==> config.mk <==
export PLATFORM = ihp-sg13g2
export DESIGN_NAME = lut_row_streamer_flat
export DESIGN_NICKNAME = d
export VERILOG_FILES = /design/src/rtl/lut_row_streamer_pkg.sv /design/src/rtl/lut_row_streamer_if.sv /design/src/rtl/lut_stream_fifo.sv /design/src/rtl/lut_row_streamer.sv /design/src/flat_wrapper.sv
export SDC_FILE = /design/constraint.sdc
export NUM_CORES = 1
export LEC_CHECK = 0
export BUFFER_PORTS_ARGS = -buffer_cell sg13g2_buf_2
export CELL_PAD_IN_SITES_DETAIL_PLACEMENT = 1
export CELL_PAD_IN_SITES_GLOBAL_PLACEMENT = 1
export CORE_UTILIZATION = 43
export CTS_CLUSTER_SIZE = 8
export DETAILED_ROUTE_END_ITERATION = 8
export GPL_ROUTABILITY_DRIVEN = 0
export PLACE_DENSITY_LB_ADDON = 0.3
export SYNTH_ARGS = -nofsm -noshare
export SYNTH_HDL_FRONTEND = slang
export SYNTH_SLANG_ARGS = --single-unit
==> constraint.sdc <==
create_clock -name clk -period 2.35 [get_ports clk]
set_input_delay 0.1175 -clock clk [delete_from_list [all_inputs] [get_ports clk]]
set_output_delay 0.1175 -clock clk [all_outputs]
set_load 0.01 [all_outputs]
==> src/rtl/lut_row_streamer_pkg.sv <==
// rtl/lut_row_streamer_pkg.sv - shared widths, FSM encoding and credit helper for the LUT row streamer
package lut_row_streamer_pkg;

    // Default LUT geometry shared with the matrix-vector datapath.
    localparam int RAM_WIDTH_DEF     = 32;
    localparam int RAM_ADDR_BITS_DEF = 10;

    // Sequencer state encoding, fixed so the controller can decode it.
    typedef enum logic [1:0] {
        ST_IDLE  = 2'd0,
        ST_ISSUE = 2'd1,
        ST_DRAIN = 2'd2
    } state_e;

    // A read may only go out if the buffered words plus the word still
    // coming back from the LUT leave at least one free FIFO slot. A pop in
    // the same cycle is deliberately not credited, which keeps this path
    // independent of out_ready.
    function automatic logic credit_ok(input int count, input logic inflight, input int depth);
        return (count + int'(inflight)) < depth;
    endfunction

endpackage

==> src/rtl/lut_row_streamer_if.sv <==
// rtl/lut_row_streamer_if.sv - command, LUT read and output stream bundle for the LUT row streamer
//
// Signals:
//   start/base_addr/length : command from the matrix-vector controller
//   busy/done              : command status
//   lut_address/lut_data   : LUT read port (data valid one cycle after address)
//   out_valid/out_ready/out_data/out_last : output stream toward the flit packer
// Modports: slave = streamer side, master = controller/LUT/sink side.
interface lut_row_streamer_if
    import lut_row_streamer_pkg::*;
#(
    parameter int RAM_WIDTH     = RAM_WIDTH_DEF,
    parameter int RAM_ADDR_BITS = RAM_ADDR_BITS_DEF
);
    logic                     start;
    logic [RAM_ADDR_BITS-1:0] base_addr;
    logic [RAM_ADDR_BITS:0]   length;
    logic                     busy;
    logic                     done;
    logic [RAM_ADDR_BITS-1:0] lut_address;
    logic [RAM_WIDTH-1:0]     lut_data;
    logic                     out_valid;
    logic                     out_ready;
    logic [RAM_WIDTH-1:0]     out_data;
    logic                     out_last;

    modport slave (
        input  start, base_addr, length, lut_data, out_ready,
        output busy, done, lut_address, out_valid, out_data, out_last
    );

    modport master (
        output start, base_addr, length, lut_data, out_ready,
        input  busy, done, lut_address, out_valid, out_data, out_last
    );
endinterface

==> src/rtl/lut_stream_fifo.sv <==
// rtl/lut_stream_fifo.sv - small synchronous FIFO buffering LUT words plus last tag
//
// Ports:
//   clk, rst_n      : clock, asynchronous active-low reset
//   push_i, data_i  : write strobe and word
//   pop_i           : read strobe (head advances)
//   data_o          : head entry
//   empty_o         : no entries held
//   count_o         : number of entries held (0..DEPTH)
module lut_stream_fifo #(
    parameter  int WIDTH = 33,
    parameter  int DEPTH = 4,
    localparam int PW    = (DEPTH > 1) ? $clog2(DEPTH) : 1,
    localparam int CW    = $clog2(DEPTH + 1)
) (
    input  logic             clk,
    input  logic             rst_n,
    input  logic             push_i,
    input  logic [WIDTH-1:0] data_i,
    input  logic             pop_i,
    output logic [WIDTH-1:0] data_o,
    output logic             empty_o,
    output logic [CW-1:0]    count_o
);
    logic [WIDTH-1:0] mem_q [DEPTH];
    logic [PW-1:0]    wr_ptr_q, wr_ptr_d;
    logic [PW-1:0]    rd_ptr_q, rd_ptr_d;
    logic [CW-1:0]    count_q, count_d;
    logic             full;
    logic             do_push;
    logic             do_pop;

    assign full    = (count_q == CW'(DEPTH));
    assign empty_o = (count_q == '0);
    assign count_o = count_q;
    assign data_o  = mem_q[rd_ptr_q];

    // A push into a full FIFO is only legal when the head leaves that cycle.
    assign do_push = push_i && (!full || pop_i);
    assign do_pop  = pop_i && !empty_o;

    always_comb begin
        wr_ptr_d = wr_ptr_q;
        rd_ptr_d = rd_ptr_q;
        count_d  = count_q;
        if (do_push) begin
            wr_ptr_d = (wr_ptr_q == PW'(DEPTH - 1)) ? '0 : wr_ptr_q + PW'(1);
        end
        if (do_pop) begin
            rd_ptr_d = (rd_ptr_q == PW'(DEPTH - 1)) ? '0 : rd_ptr_q + PW'(1);
        end
        case ({do_push, do_pop})
            2'b10:   count_d = count_q + CW'(1);
            2'b01:   count_d = count_q - CW'(1);
            default: count_d = count_q;
        endcase
    end

    always_ff @(posedge clk or negedge rst_n) begin
        if (!rst_n) begin
            wr_ptr_q <= '0;
            rd_ptr_q <= '0;
            count_q  <= '0;
        end else begin
            wr_ptr_q <= wr_ptr_d;
            rd_ptr_q <= rd_ptr_d;
            count_q  <= count_d;
        end
    end

    // Storage needs no reset: entries are only visible once counted.
    always_ff @(posedge clk) begin
        if (do_push) begin
            mem_q[wr_ptr_q] <= data_i;
        end
    end

    overflow_a: assert property (@(posedge clk) disable iff (!rst_n)
        !(push_i && full && !pop_i));

endmodule

==> src/rtl/lut_row_streamer.sv <==
// rtl/lut_row_streamer.sv - walks a LUT address range and streams the returned words
//
// Ports:
//   clk, rst_n : clock, asynchronous active-low reset
//   bus        : lut_row_streamer_if.slave (command, status, LUT read port, output stream)
module lut_row_streamer
    import lut_row_streamer_pkg::*;
#(
    parameter int RAM_WIDTH     = RAM_WIDTH_DEF,
    parameter int RAM_ADDR_BITS = RAM_ADDR_BITS_DEF,
    parameter int FIFO_DEPTH    = 4
) (
    input  logic               clk,
    input  logic               rst_n,
    lut_row_streamer_if.slave  bus
);
    localparam int CW = $clog2(FIFO_DEPTH + 1);
    localparam logic [RAM_ADDR_BITS:0] ONE = (RAM_ADDR_BITS + 1)'(1);

    state_e                   state_q;
    logic [RAM_ADDR_BITS-1:0] addr_q;
    logic [RAM_ADDR_BITS:0]   remaining_q;
    logic                     inflight_q;
    logic                     inflight_last_q;
    logic                     done_q;

    logic [CW-1:0]            fifo_count;
    logic                     fifo_empty;
    logic [RAM_WIDTH:0]       fifo_head;

    logic                     issue;
    logic                     last_issue;
    logic                     pop;
    logic                     last_pop;

    // addr_q always holds the address being presented; a read counts as
    // issued in any ISSUE cycle that has credit.
    assign issue      = (state_q == ST_ISSUE) &&
                        credit_ok(int'(fifo_count), inflight_q, FIFO_DEPTH);
    assign last_issue = issue && (remaining_q == ONE);
    assign pop        = !fifo_empty && bus.out_ready;
    assign last_pop   = pop && fifo_head[RAM_WIDTH];

    always_ff @(posedge clk or negedge rst_n) begin
        if (!rst_n) begin
            state_q         <= ST_IDLE;
            addr_q          <= '0;
            remaining_q     <= '0;
            inflight_q      <= 1'b0;
            inflight_last_q <= 1'b0;
            done_q          <= 1'b0;
        end else begin
            done_q          <= 1'b0;
            inflight_q      <= issue;
            inflight_last_q <= last_issue;
            case (state_q)
                ST_IDLE: begin
                    if (bus.start) begin
                        if (bus.length != '0) begin
                            state_q     <= ST_ISSUE;
                            addr_q      <= bus.base_addr;
                            remaining_q <= bus.length;
                        end else begin
                            done_q <= 1'b1;
                        end
                    end
                end
                ST_ISSUE: begin
                    if (issue) begin
                        remaining_q <= remaining_q - ONE;
                        if (remaining_q == ONE) begin
                            state_q <= ST_DRAIN;
                        end else begin
                            // Natural overflow gives the modulo-2^N wrap.
                            addr_q <= addr_q + RAM_ADDR_BITS'(1);
                        end
                    end
                end
                ST_DRAIN: begin
                    if (last_pop) begin
                        state_q <= ST_IDLE;
                        done_q  <= 1'b1;
                    end
                end
                default: state_q <= ST_IDLE;
            endcase
        end
    end

    lut_stream_fifo #(
        .WIDTH (RAM_WIDTH + 1),
        .DEPTH (FIFO_DEPTH)
    ) u_fifo (
        .clk     (clk),
        .rst_n   (rst_n),
        .push_i  (inflight_q),
        .data_i  ({inflight_last_q, bus.lut_data}),
        .pop_i   (pop),
        .data_o  (fifo_head),
        .empty_o (fifo_empty),
        .count_o (fifo_count)
    );

    assign bus.busy        = (state_q != ST_IDLE);
    assign bus.done        = done_q;
    assign bus.lut_address = addr_q;
    assign bus.out_valid   = !fifo_empty;
    // Unwritten FIFO storage is masked so idle outputs read as zero.
    assign bus.out_data    = fifo_empty ? '0 : fifo_head[RAM_WIDTH-1:0];
    assign bus.out_last    = !fifo_empty && fifo_head[RAM_WIDTH];

endmodule

==> src/flat_wrapper.sv <==
// flat-port wrapper written by rule: the top's interface ports become plain ports
module lut_row_streamer_flat import lut_row_streamer_pkg::*;
#(
    parameter int RAM_WIDTH     = RAM_WIDTH_DEF,
    parameter int RAM_ADDR_BITS = RAM_ADDR_BITS_DEF,
    parameter int FIFO_DEPTH    = 4
)
  (clk, rst_n, bus_start, bus_base_addr, bus_length, bus_lut_data, bus_out_ready, bus_busy, bus_done, bus_lut_address, bus_out_valid, bus_out_data, bus_out_last);
  lut_row_streamer_if #(.RAM_WIDTH(RAM_WIDTH), .RAM_ADDR_BITS(RAM_ADDR_BITS)) bus_i ();
  input  logic clk;
  input  logic rst_n;
  input wire logic [$bits(bus_i.start)-1:0] bus_start;
  input wire logic [$bits(bus_i.base_addr)-1:0] bus_base_addr;
  input wire logic [$bits(bus_i.length)-1:0] bus_length;
  input wire logic [$bits(bus_i.lut_data)-1:0] bus_lut_data;
  input wire logic [$bits(bus_i.out_ready)-1:0] bus_out_ready;
  output wire logic [$bits(bus_i.busy)-1:0] bus_busy;
  output wire logic [$bits(bus_i.done)-1:0] bus_done;
  output wire logic [$bits(bus_i.lut_address)-1:0] bus_lut_address;
  output wire logic [$bits(bus_i.out_valid)-1:0] bus_out_valid;
  output wire logic [$bits(bus_i.out_data)-1:0] bus_out_data;
  output wire logic [$bits(bus_i.out_last)-1:0] bus_out_last;
  assign bus_i.start = bus_start;
  assign bus_i.base_addr = bus_base_addr;
  assign bus_i.length = bus_length;
  assign bus_i.lut_data = bus_lut_data;
  assign bus_i.out_ready = bus_out_ready;
  assign bus_busy = bus_i.busy;
  assign bus_done = bus_i.done;
  assign bus_lut_address = bus_i.lut_address;
  assign bus_out_valid = bus_i.out_valid;
  assign bus_out_data = bus_i.out_data;
  assign bus_out_last = bus_i.out_last;
  lut_row_streamer #(.RAM_WIDTH(RAM_WIDTH), .RAM_ADDR_BITS(RAM_ADDR_BITS), .FIFO_DEPTH(FIFO_DEPTH)) u_core (.clk(clk), .rst_n(rst_n), .bus(bus_i));
endmodule
==> results of run 1 <==
-- how the worst max path moves through the flow --
stage / from / endpoint / slack (ns)
floorplan: u_core.remaining_q[3] / u_core.bus.lut_address[1] / 1.16
global placement: u_core.u_fifo.count_o[2] / u_core.u_fifo.mem_q[1][17] / 0.70
detailed placement: u_core.u_fifo.count_o[2] / u_core.u_fifo.mem_q[1][18] / 0.64
CTS: u_core.u_fifo.rd_ptr_q[0] / bus_out_data[19] / 0.57
global route: u_core.u_fifo.rd_ptr_q[0] / bus_out_data[19] / 0.47
finish: u_core.u_fifo.rd_ptr_q[0] / bus_out_data[20] / 0.63
-- metal layers --
| metal | track usage | up-vias | routed length [µm] | share of wire |
|---|---|---|---|---|
| Metal5 | 0 | - | 0 | 0 |
| Metal4 | 0 | 0 | 235 | 0.0083 |
| Metal3 | 0.1249 | 52 | 12220 | 0.43 |
| Metal2 | 0.2110 | 2577 | 16030 | 0.56 |
| Metal1 | - | 2919 | - | - |
-- cell families after synthesis --
kind of cell | after synthesis | synth area share
AND/OR/NAND/NOR | 127 | 0.08192
other | 1 | 0.0005072
XOR/XNOR | 4 | 0.004058
multiplexers | 166 | 0.2565
AO/OA/AOI/OAI | 78 | 0.05336
flip-flops | 165 | 0.5649
buffers and inverters | 65 | 0.03868
-- worst max-delay path, cell delays in order, from the launching register on --
cell and delay (ns):
dfrbpq_1 0.28, buf_1 0.41, mux4_1 0.35, nor2b_1 0.09
buf_2 0.09
-- stage by stage --
stage          instance area, µm²  setup WS [ns]  total power [mW]
2_1_floorplan               15260          1.162             9.376
3_3_place_gp                16120         0.7027             10.51
3_5_place_dp                16120         0.6407             10.70
4_1_cts                     18490         0.5736             13.73
5_1_grt                     18520         0.4678             14.33
6_report                    18520         0.6333             13.63
-- Yosys cell counts --
| cell type | count |
|---|---|
| a21o_1 | 6 |
| a21oi_1 | 25 |
| a21oi_2 | 1 |
| a221oi_1 | 2 |
| a22oi_1 | 10 |
| and2_1 | 2 |
| and3_1 | 2 |
| and4_1 | 3 |
| buf_1 | 21 |
| buf_16 | 1 |
| buf_2 | 21 |
| buf_4 | 3 |
| buf_8 | 1 |
| dfrbpq_1 | 165 |
| inv_1 | 18 |
| mux2_1 | 133 |
| mux4_1 | 33 |
| nand2_1 | 18 |
| nand2b_1 | 7 |
| nand3_1 | 14 |
| nand3b_1 | 4 |
| nand4_1 | 2 |
| nor2_1 | 13 |
| nor2b_1 | 39 |
| nor3_1 | 12 |
| nor4_1 | 5 |
| nor4_2 | 1 |
| o21ai_1 | 34 |
| or2_1 | 2 |
| or3_1 | 2 |
| or4_1 | 1 |
| tiehi | 1 |
| xnor2_1 | 4 |
-- cell type report --
class                      count  area, µm²
tie                          132      958.0
clock buffer                  49       1504
multi-input combinational    375       5665
sequential                   165       8083
clock inverter                 5      27.22
inverter                      18      97.98
timing repair buffer         209       2186
fill                        1910      13800
-- sequential cells by signal, indices dropped and copies added (netlist names) --
signal / count
u_core.inflight_last_q: 1
u_core.state_q: 2
u_core.inflight_q: 1
u_core.u_fifo.rd_ptr_q: 2
u_core.u_fifo.wr_ptr_q: 2
u_core.remaining_q: 11
u_core.u_fifo.mem_q: 132
u_core.bus.lut_address: 10
u_core.u_fifo.count_o: 3
u_core.bus.done: 1
-- placed cells by master, fill, tap and decap left out, types with 33 or more instances in the layout --
master and n:
dlygate4sd3_1 53, buf_2 104, mux2_1 133, buf_1 52, buf_8 33, dfrbpq_1 165, nor2b_1 39, mux4_1 33
o21ai_1 34, tiehi 132
-- what timing repair did --
action	in CTS	in global routing
endpoints found under the hold margin	149	2
setup buffers	0	0
hold buffers	51	2
-- power breakdown --
part           internal (mW)  switching [mW]
clock network           2.02           0.913
registers               5.71           0.579
logic                   2.55            1.85
total                   10.3            3.34
==> flow_summary.ini, run 1 <==
[status]
outcome = complete, but fails checks
failed_checks = max-fanout violations

[min_path]
hold_depth = 4
hold_path_end = u_core.remaining_q[2]
hold_start = bus_length[2]
hp-class = in2reg

[layout]
drive_gt1_frac = 0.1626
syn2layout_area_growth_pct = 29.44
nets = 1007
diodes = 0
final_util = 0.5731
instances_no_fill = 953

[sta]
finalHoldViolations = 0
finalMaxSlewViolations = 0
finClkSkew_ns = 0.004638
setup_tns_ns = 0
rsz0062_at_grt = no
setup_viol = 0
relSlewSlack = 0.8046
finalCritPeriodShare = 0.7305
worst_pin_slew_ns = 0.4900
drv_fanout = 1
max_clock_freq_mhz = 582.5
period_minus_slack_ns = 1.717
whs_ns = 0.04158

[die]
die_area_um2 = 47270
die_height_um = 217.4
io-pin-count = 103
start_util = 0.4427
tap_cells = 0
fp.dieW_um = 217.4
core_um2 = 32320
rows = 47

[placement]
portBuffers = 102
dp.final_hpwl_um = 20920
dp.cells = 846

[worst_setup_path]
crit_path_end_kind = output pin
crit_path_max_fanout = 8
cp-start-kind = register
rr_worst_depth = 7
r2r_slack_ns = 0.66
required_ns = 2.23
r2r-start = u_core.state_q[1]
worstSetupPathType = reg2out
rr_endpoint = u_core.bus.lut_address[0]
critPathArrivalTime_ns = 1.60

[global_route]
grt.total_usage = 0.08159
grt_pass1_wl_um = 44730
grt_max_degree = 17
grt_pass1_vias = 6339
antenna_found_initial = 0
grt_overflow = 0

[yosys]
yosys.area.top_type = dfrbpq_1
synth.area.top_cells = dfrbpq_1 (56%), mux2_1 (17%), mux4_1 (8.8%), nor2b_1 (2.5%), o21ai_1 (2.2%)
synth.distinct_cells = 33
syn-mean-instance-area_um2 = 23.61
synth_warnings = 1
synth-seq-area-share = 0.5649
yosys_register_bits = 165
synth_top_area_share = 0.5649
syn_area_um2 = 14310
synthCells = 606

[pwr]
leakage_nw = 924.7
power_density_nw_per_um2 = 735.8
ir_worst_vdd_mv = 17.86

[route]
num_vias = 5548
routed_wl_um = 28480
postRouteAntennaNets = 0
wl_per_cell_um = 29.89
drc = 0
viasPerCell = 5.822
drtPass1Iterations = 4
drtIter0Drc = 205

[job]
maxCapViolations = 0

[clock_network]
cts.clk_slew.worst_paths_ns = 0.03
cts_resized = 0
cts_sinks = 165
clk_path_buf_depth = 3
cts_root_buffer = buf_8
cts_buffers = 49
cts_tree = done
clk_latency_ns = 0.37
h-tree-depth = 5
Note: power is estimated with default switching activity, not from simulation.
==> inputs of run 2 (changes only) <==
--- a/config.mk
+++ b/config.mk
@@ -5,6 +5,7 @@
 export SDC_FILE = /design/constraint.sdc
 export NUM_CORES = 1
 export LEC_CHECK = 0
+export ABC_AREA = 1
 export BUFFER_PORTS_ARGS = -buffer_cell sg13g2_buf_2
 export CELL_PAD_IN_SITES_DETAIL_PLACEMENT = 1
 export CELL_PAD_IN_SITES_GLOBAL_PLACEMENT = 1
==> constraint.sdc (replaced) <==
create_clock -name clk -period 1.6 [get_ports clk]
set_input_delay 0.08 -clock clk [delete_from_list [all_inputs] [get_ports clk]]
set_output_delay 0.08 -clock clk [all_outputs]
set_load 0.01 [all_outputs]
==> run 2 against run 1 <==
Compared with the run above:
- the flow still finishes with violations (max-fanout violations)
- die area is 4.1% higher
- synthesized cell count is 63% higher
- first-iteration DRC count is 58% higher
- largest cell class unchanged
- flip-flop and latch count stayed put
- synthesized area is 4.9% higher
==> flow_summary.ini, run 2 <==
[worst_setup_path]
critPathArrivalTime_ns = 1.45
r2r-start = u_core.state_q[0]
crit_path_end_kind = output pin
rr_endpoint = u_core.bus.lut_address[5]
r2r_slack_ns = 0.16
worstSetupPathType = reg2out
rr_worst_depth = 9
required_ns = 1.52
crit_path_max_fanout = 8
cp-start-kind = register

[global_route]
grt.total_usage = 0.08636
grt_pass1_wl_um = 50110
antenna_found_initial = 0
grt_pass1_vias = 7934
grt_overflow = 0
grt_max_degree = 17

[layout]
largest_register_ffs = 132
diodes = 0
layout_common_cells = o21ai_1 (190), nand2_1 (176), dfrbpq_1 (164), tiehi (132), buf_2 (126)
final_cell_area_um2 = 19430
nets = 1422
mostFrequentLayoutCell = o21ai_1
regMostFlops = u_core.u_fifo.mem_q
syn2layout_area_growth_pct = 29.41
drive_gt1_frac = 0.1477
final_util = 0.5632

[placement]
dpl_cell_area_um2 = 16950
place_ws_ns = 0.1704
dp.final_hpwl_um = 23090
portBuffers = 102

[clock_network]
cts_root_buffer = buf_8
clk_latency_ns = 0.38
clk_path_buf_depth = 3
cts.clk_slew.worst_paths_ns = 0.03
cts_sinks = 165
cts_buffers = 49
cts_tree = done
h-tree-depth = 5
post-cts-setup-buffers = 0

[pwr]
p_switching_mw = 5.351
ir_worst_vdd_mv = 24.00
p_comb_frac = 0.300
power_density_nw_per_um2 = 965.2
seqPwrFrac = 0.469
power.clock.fraction = 0.231
switching_share = 0.2853
p_int_mw = 13.40
leakage_nw = 932.7
total_power_mw = 18.75

[die]
io-pin-count = 103
fp.dieW_um = 221.9
die_area_um2 = 49220
tap_cells = 0
start_util = 0.4352
rows = 49
die_height_um = 221.9
core_um2 = 34500

[min_path]
hold_depth = 5
hold_start = bus_length[8]
hold_path_end = u_core.remaining_q[8]
hp-class = in2reg

[route]
drtIter0Drc = 324
wl_per_cell_um = 22.83
viasPerCell = 5.420
drc = 0
routed_wl_um = 31230
postRouteAntennaNets = 0
num_vias = 7415
drtPass1Iterations = 5

[yosys]
synthCells = 989
syn_area_um2 = 15010
synth_top_area_share = 0.5384
yosys.area.top_type = dfrbpq_1
synth.distinct_cells = 29
synth_ff_type = dfrbpq_1
synth.most_common_cell = o21ai_1
synthTopCellsByCount = o21ai_1 (190), nand2_1 (177), dfrbpq_1 (165)
syn-mean-instance-area_um2 = 15.18
synth.area.top_cells = dfrbpq_1 (54%), o21ai_1 (11%), nand2_1 (8.6%), a21oi_1 (4.8%), nand2b_1 (4.5%)
synth_warnings = 1
synth-seq-area-share = 0.5384
yosys_register_bits = 165

[sta]
period_minus_slack_ns = 1.534
finalHoldViolations = 0
rsz0062_at_grt = yes
finalMaxSlewViolations = 0
finalCritPeriodShare = 0.9590
finalWorstSetupSlack_ns = 0.06554
drv_fanout = 1
finClkSkew_ns = 0.008849
worst_pin_slew_ns = 0.2276
max_clock_freq_mhz = 651.7
setup_viol = 0
setup_tns_ns = 0
relSlewSlack = 0.9092

[status]
outcome = complete, but fails checks
failed_checks = max-fanout violations

[job]
maxCapViolations = 0
## run 2: cell types whose count changed after synthesis, moves of 7 or more
cell,before,now
nand2_1,18,177
o21ai_1,34,190
mux2_1,133,0
inv_1,18,103
nand2b_1,7,75
a21oi_1,25,79
nand3_1,14,54
nor2b_1,39,4
mux4_1,33,0
nor2_1,13,33
buf_4,3,14
nor3_1,12,5
## run 2: repair_timing
| item | 4_1_cts | 5_1_grt |
|---|---|---|
| pin swaps | 0 | 1 |
| endpoints found under the setup margin | 24 | 30 |
| hold endpoints to repair | 153 | 0 |
| hold buffers | 54 | 0 |
| resized for setup | 10 | 15 |
## run 2: kinds of logic (layout without fill, tap and decap cells)
logic type | count (synthesis) | count (layout) | share of synthesized area
XOR/XNOR | 6 | 6 | 0.005801
buffers and inverters | 172 | 420 | 0.08593
other | 1 | 132 | 0.0004834
AND/OR/NAND/NOR | 368 | 368 | 0.2005
flip-flops | 165 | 165 | 0.5384
AO/OA/AOI/OAI | 277 | 277 | 0.1688
## run 2: worst max path at each step
stage                                    from                   endpoint  slack, ns  cells past startpoint
global route        u_core.u_fifo.rd_ptr_q[0]           bus_out_data[18]      -0.05                      7
CTS                 u_core.u_fifo.rd_ptr_q[1]           bus_out_data[25]      0.001                      7
floorplan                   u_core.state_q[0]  u_core.bus.lut_address[2]       0.59                      9
detailed placement          u_core.state_q[0]  u_core.bus.lut_address[5]       0.17                      9
finish              u_core.u_fifo.rd_ptr_q[0]           bus_out_data[18]       0.07                      7
global placement            u_core.state_q[0]  u_core.bus.lut_address[5]       0.30                      9
## run 2: worst max-delay path: stages (launching register included)
cell and delay (ns):
dfrbpq_2 0.24, inv_2 0.08, buf_2 0.13, buf_2 0.13, buf_1 0.10, o21ai_1 0.18, a21oi_2 0.12, buf_2 0.11
## run 2: cell type report
cell class / instances / area [µm²]
tie cells: 132 / 958.0
flip-flops and latches: 165 / 8085
repair buffers: 256 / 2591
inverters: 110 / 620.5
fillers: 2363 / 15070
clock inverters: 5 / 27.22
clock buffers: 49 / 1504
multi-input cells: 651 / 5641
## run 2: layer usage
metal / track usage / up-vias / wire (µm)
Metal2: 0.2253 / 3394 / 18130
Metal3: 0.1298 / 54 / 12870
Metal5: 0 / - / 0
Metal1: - / 3967 / -
Metal4: 0 / 0 / 222
## run 2: metrics by stage
step	hold slack, ns	std cells
after global placement	0.2648	1260
after global routing	0.01478	1368
after floorplan	0.1770	1120
after CTS	0.01483	1368
after detailed placement	0.2728	1260
final	0.03267	1368
## run 2: power groups by stage
| stage | combinational, mW | sequential [mW] | clock [mW] |
|---|---|---|---|
| 4_1_cts | 5.60 | 8.81 | 4.40 |
| 6_report | 5.62 | 8.80 | 4.33 |
| 5_1_grt | 6.36 | 8.95 | 4.59 |
| 3_5_place_dp | 5.44 | 8.84 | 0 |
| 3_3_place_gp | 5.25 | 8.80 | 0 |
| 2_1_floorplan | 3.75 | 8.63 | 0 |
==> inputs of run 3 (changes only) <==
--- a/config.mk
+++ b/config.mk
@@ -5,7 +5,6 @@
 export SDC_FILE = /design/constraint.sdc
 export NUM_CORES = 1
 export LEC_CHECK = 0
-export ABC_AREA = 1
 export BUFFER_PORTS_ARGS = -buffer_cell sg13g2_buf_2
 export CELL_PAD_IN_SITES_DETAIL_PLACEMENT = 1
 export CELL_PAD_IN_SITES_GLOBAL_PLACEMENT = 1
==> run 3 against run 2 <==
Compared with the run above:
- the flow still finishes with violations (max-fanout violations)
- utilization up 1.8 points
- combinational power up 17%
- design area down 3.4%
- largest power group unchanged
==> flow_summary.ini, run 3 (synthesis gave the netlist of run 1 again) <==
[route]
drtPass1Iterations = 4
postRouteAntennaNets = 0
viasPerCell = 5.733
route.metal3.wl_um = 11980
wl_per_cell_um = 29.34
drc = 0
routed_wl_um = 28370
drtIter0Drc = 222
wl_metal2_um = 16000
routed-wl-metal4_um = 402
num_vias = 5544

[clock_network]
cts_sinks = 165
cts_tree = done
cts_root_buffer = buf_8
clk_latency_ns = 0.37
cts.clk_slew.worst_paths_ns = 0.03
clk_path_buf_depth = 3
h-tree-depth = 5
cts_buffers = 49
post-cts-setup-buffers = 0

[die]
core_um2 = 32320
die_area_um2 = 47270
tap_cells = 0
io-pin-count = 103
start_util = 0.4427
die_height_um = 217.4
fp.dieW_um = 217.4
rows = 47

[worst_setup_path]
critPathMaxStageDelay_ns = 0.31
slowest_stage = dfrbpq_1
crit_path_max_fanout = 8
r2r_slack_ns = 0.14
critPathBufInv = 3
worstSetupPathDepth = 5
cp-start-kind = register
critPathArrivalTime_ns = 1.39
critPathTopFamily = buffers and inverters
worstSetupPathType = reg2out
required_ns = 1.52
rr_endpoint = u_core.bus.done
path_cells = buf_8, buf_1, mux4_1, nor2b_1, buf_2
startpoint = u_core.u_fifo.rd_ptr_q[1]
r2r-start = u_core.u_fifo.rd_ptr_q[0]
rr_worst_depth = 5
crit_path_end_kind = output pin

[pwr]
p_switching_mw = 4.920
seqPwrFrac = 0.460
power_density_nw_per_um2 = 1074
p_comb_frac = 0.325
power.clock.fraction = 0.215
leakage_nw = 910.4
p_int_mw = 15.25
ir_worst_vdd_mv = 12.24
switching_share = 0.2440
total_power_mw = 20.17

[status]
failed_checks = max-fanout violations
outcome = complete, but fails checks

[global_route]
grt.total_usage = 0.08081
antenna_found_initial = 0
grt_max_degree = 17
grt_overflow = 0
grt_pass1_wl_um = 44620
grt_pass1_vias = 6257

[sta]
finalHoldViolations = 0
worst_pin_slew_ns = 0.3195
finalWorstSetupSlack_ns = 0.1263
finClkSkew_ns = 0.007086
whs_ns = 0.02495
setup_viol = 0
relSlewSlack = 0.8726
setup_tns_ns = 0
finalCritPeriodShare = 0.9211
drv_fanout = 1
period_minus_slack_ns = 1.474
max_clock_freq_mhz = 678.5
rsz0062_at_grt = no
finalMaxSlewViolations = 0

[layout]
mostFrequentLayoutCell = dfrbpq_1
syn2layout_area_growth_pct = 31.18
regMostFlops = u_core.u_fifo.mem_q
diodes = 0
layout_common_cells = dfrbpq_1 (165), mux2_1 (133), tiehi (132), buf_2 (122), dlygate4sd3_1 (56)
drive_gt1_frac = 0.1861
multi_input_area_um2 = 5665
seqCellArea_um2 = 8083
largest_register_ffs = 132
final_util = 0.5808
nets = 1021
fillers = 1908

[min_path]
hp-class = in2reg
hold_depth = 3
hold_path_end = u_core.u_fifo.count_o[2]
hold_start = bus_out_ready

[job]
maxCapViolations = 0

[placement]
portBuffers = 102
place_ws_ns = 0.1357
dp.final_hpwl_um = 20970
run 3: what timing repair did:
action                                  in CTS  in global routing
endpoints found under the setup margin       0                 21
hold endpoints to repair                   154                  0
hold buffers                                56                  0
gates resized for setup                      0                  5
run 3: routing by layer:
layer | up-vias | GRT usage | part of all wire
Metal5 | - | 0 | 0
Metal2 | 2521 | 0.2100 | 0.56
Metal3 | 75 | 0.1226 | 0.42
Metal1 | 2948 | - | -
Metal4 | 0 | 0.0002791 | 0.014
run 3: how the worst max path moves through the flow:
| stage | end | slack [ns] |
|---|---|---|
| finish | bus_out_data[21] | 0.13 |
| global placement | u_core.bus.lut_address[1] | 0.23 |
| global route | bus_out_data[21] | 0.01 |
| floorplan | u_core.bus.lut_address[1] | 0.41 |
| detailed placement | u_core.bus.lut_address[6] | 0.14 |
| CTS | u_core.bus.done | 0.04 |
run 3: final cells by class:
| cell class | instances | area share |
|---|---|---|
| tie cells | 132 | 0.05104 |
| clock inverters | 5 | 0.001450 |
| clock buffers | 49 | 0.08014 |
| multi-input cells | 375 | 0.3018 |
| repair buffers | 223 | 0.1297 |
| flip-flops and latches | 165 | 0.4306 |
| inverters | 18 | 0.005220 |
run 3: power groups by stage:
stage / combinational, mW / clock [mW] / sequential [mW]
after floorplan: 4.85 / 0 / 8.92
after global placement: 6.32 / 0 / 9.24
after detailed placement: 6.50 / 0 / 9.34
after CTS: 6.64 / 4.40 / 9.30
after global routing: 7.12 / 4.59 / 9.47
final: 6.55 / 4.34 / 9.28
run 3: stage by stage:
step,area [µm²],std cells
after floorplan,15260,737
after global placement,16310,857
final,18770,967
after CTS,18760,967
after global routing,18770,967
after detailed placement,16310,857
run 3: worst reg2reg max path, stage delays in order, from the launching register on:
cell           delay (ns)
dfrbpq_1             0.31
buf_2                0.21
mux4_1               0.20
nand3_1              0.14
o21ai_1              0.11
dlygate4sd3_1        0.38
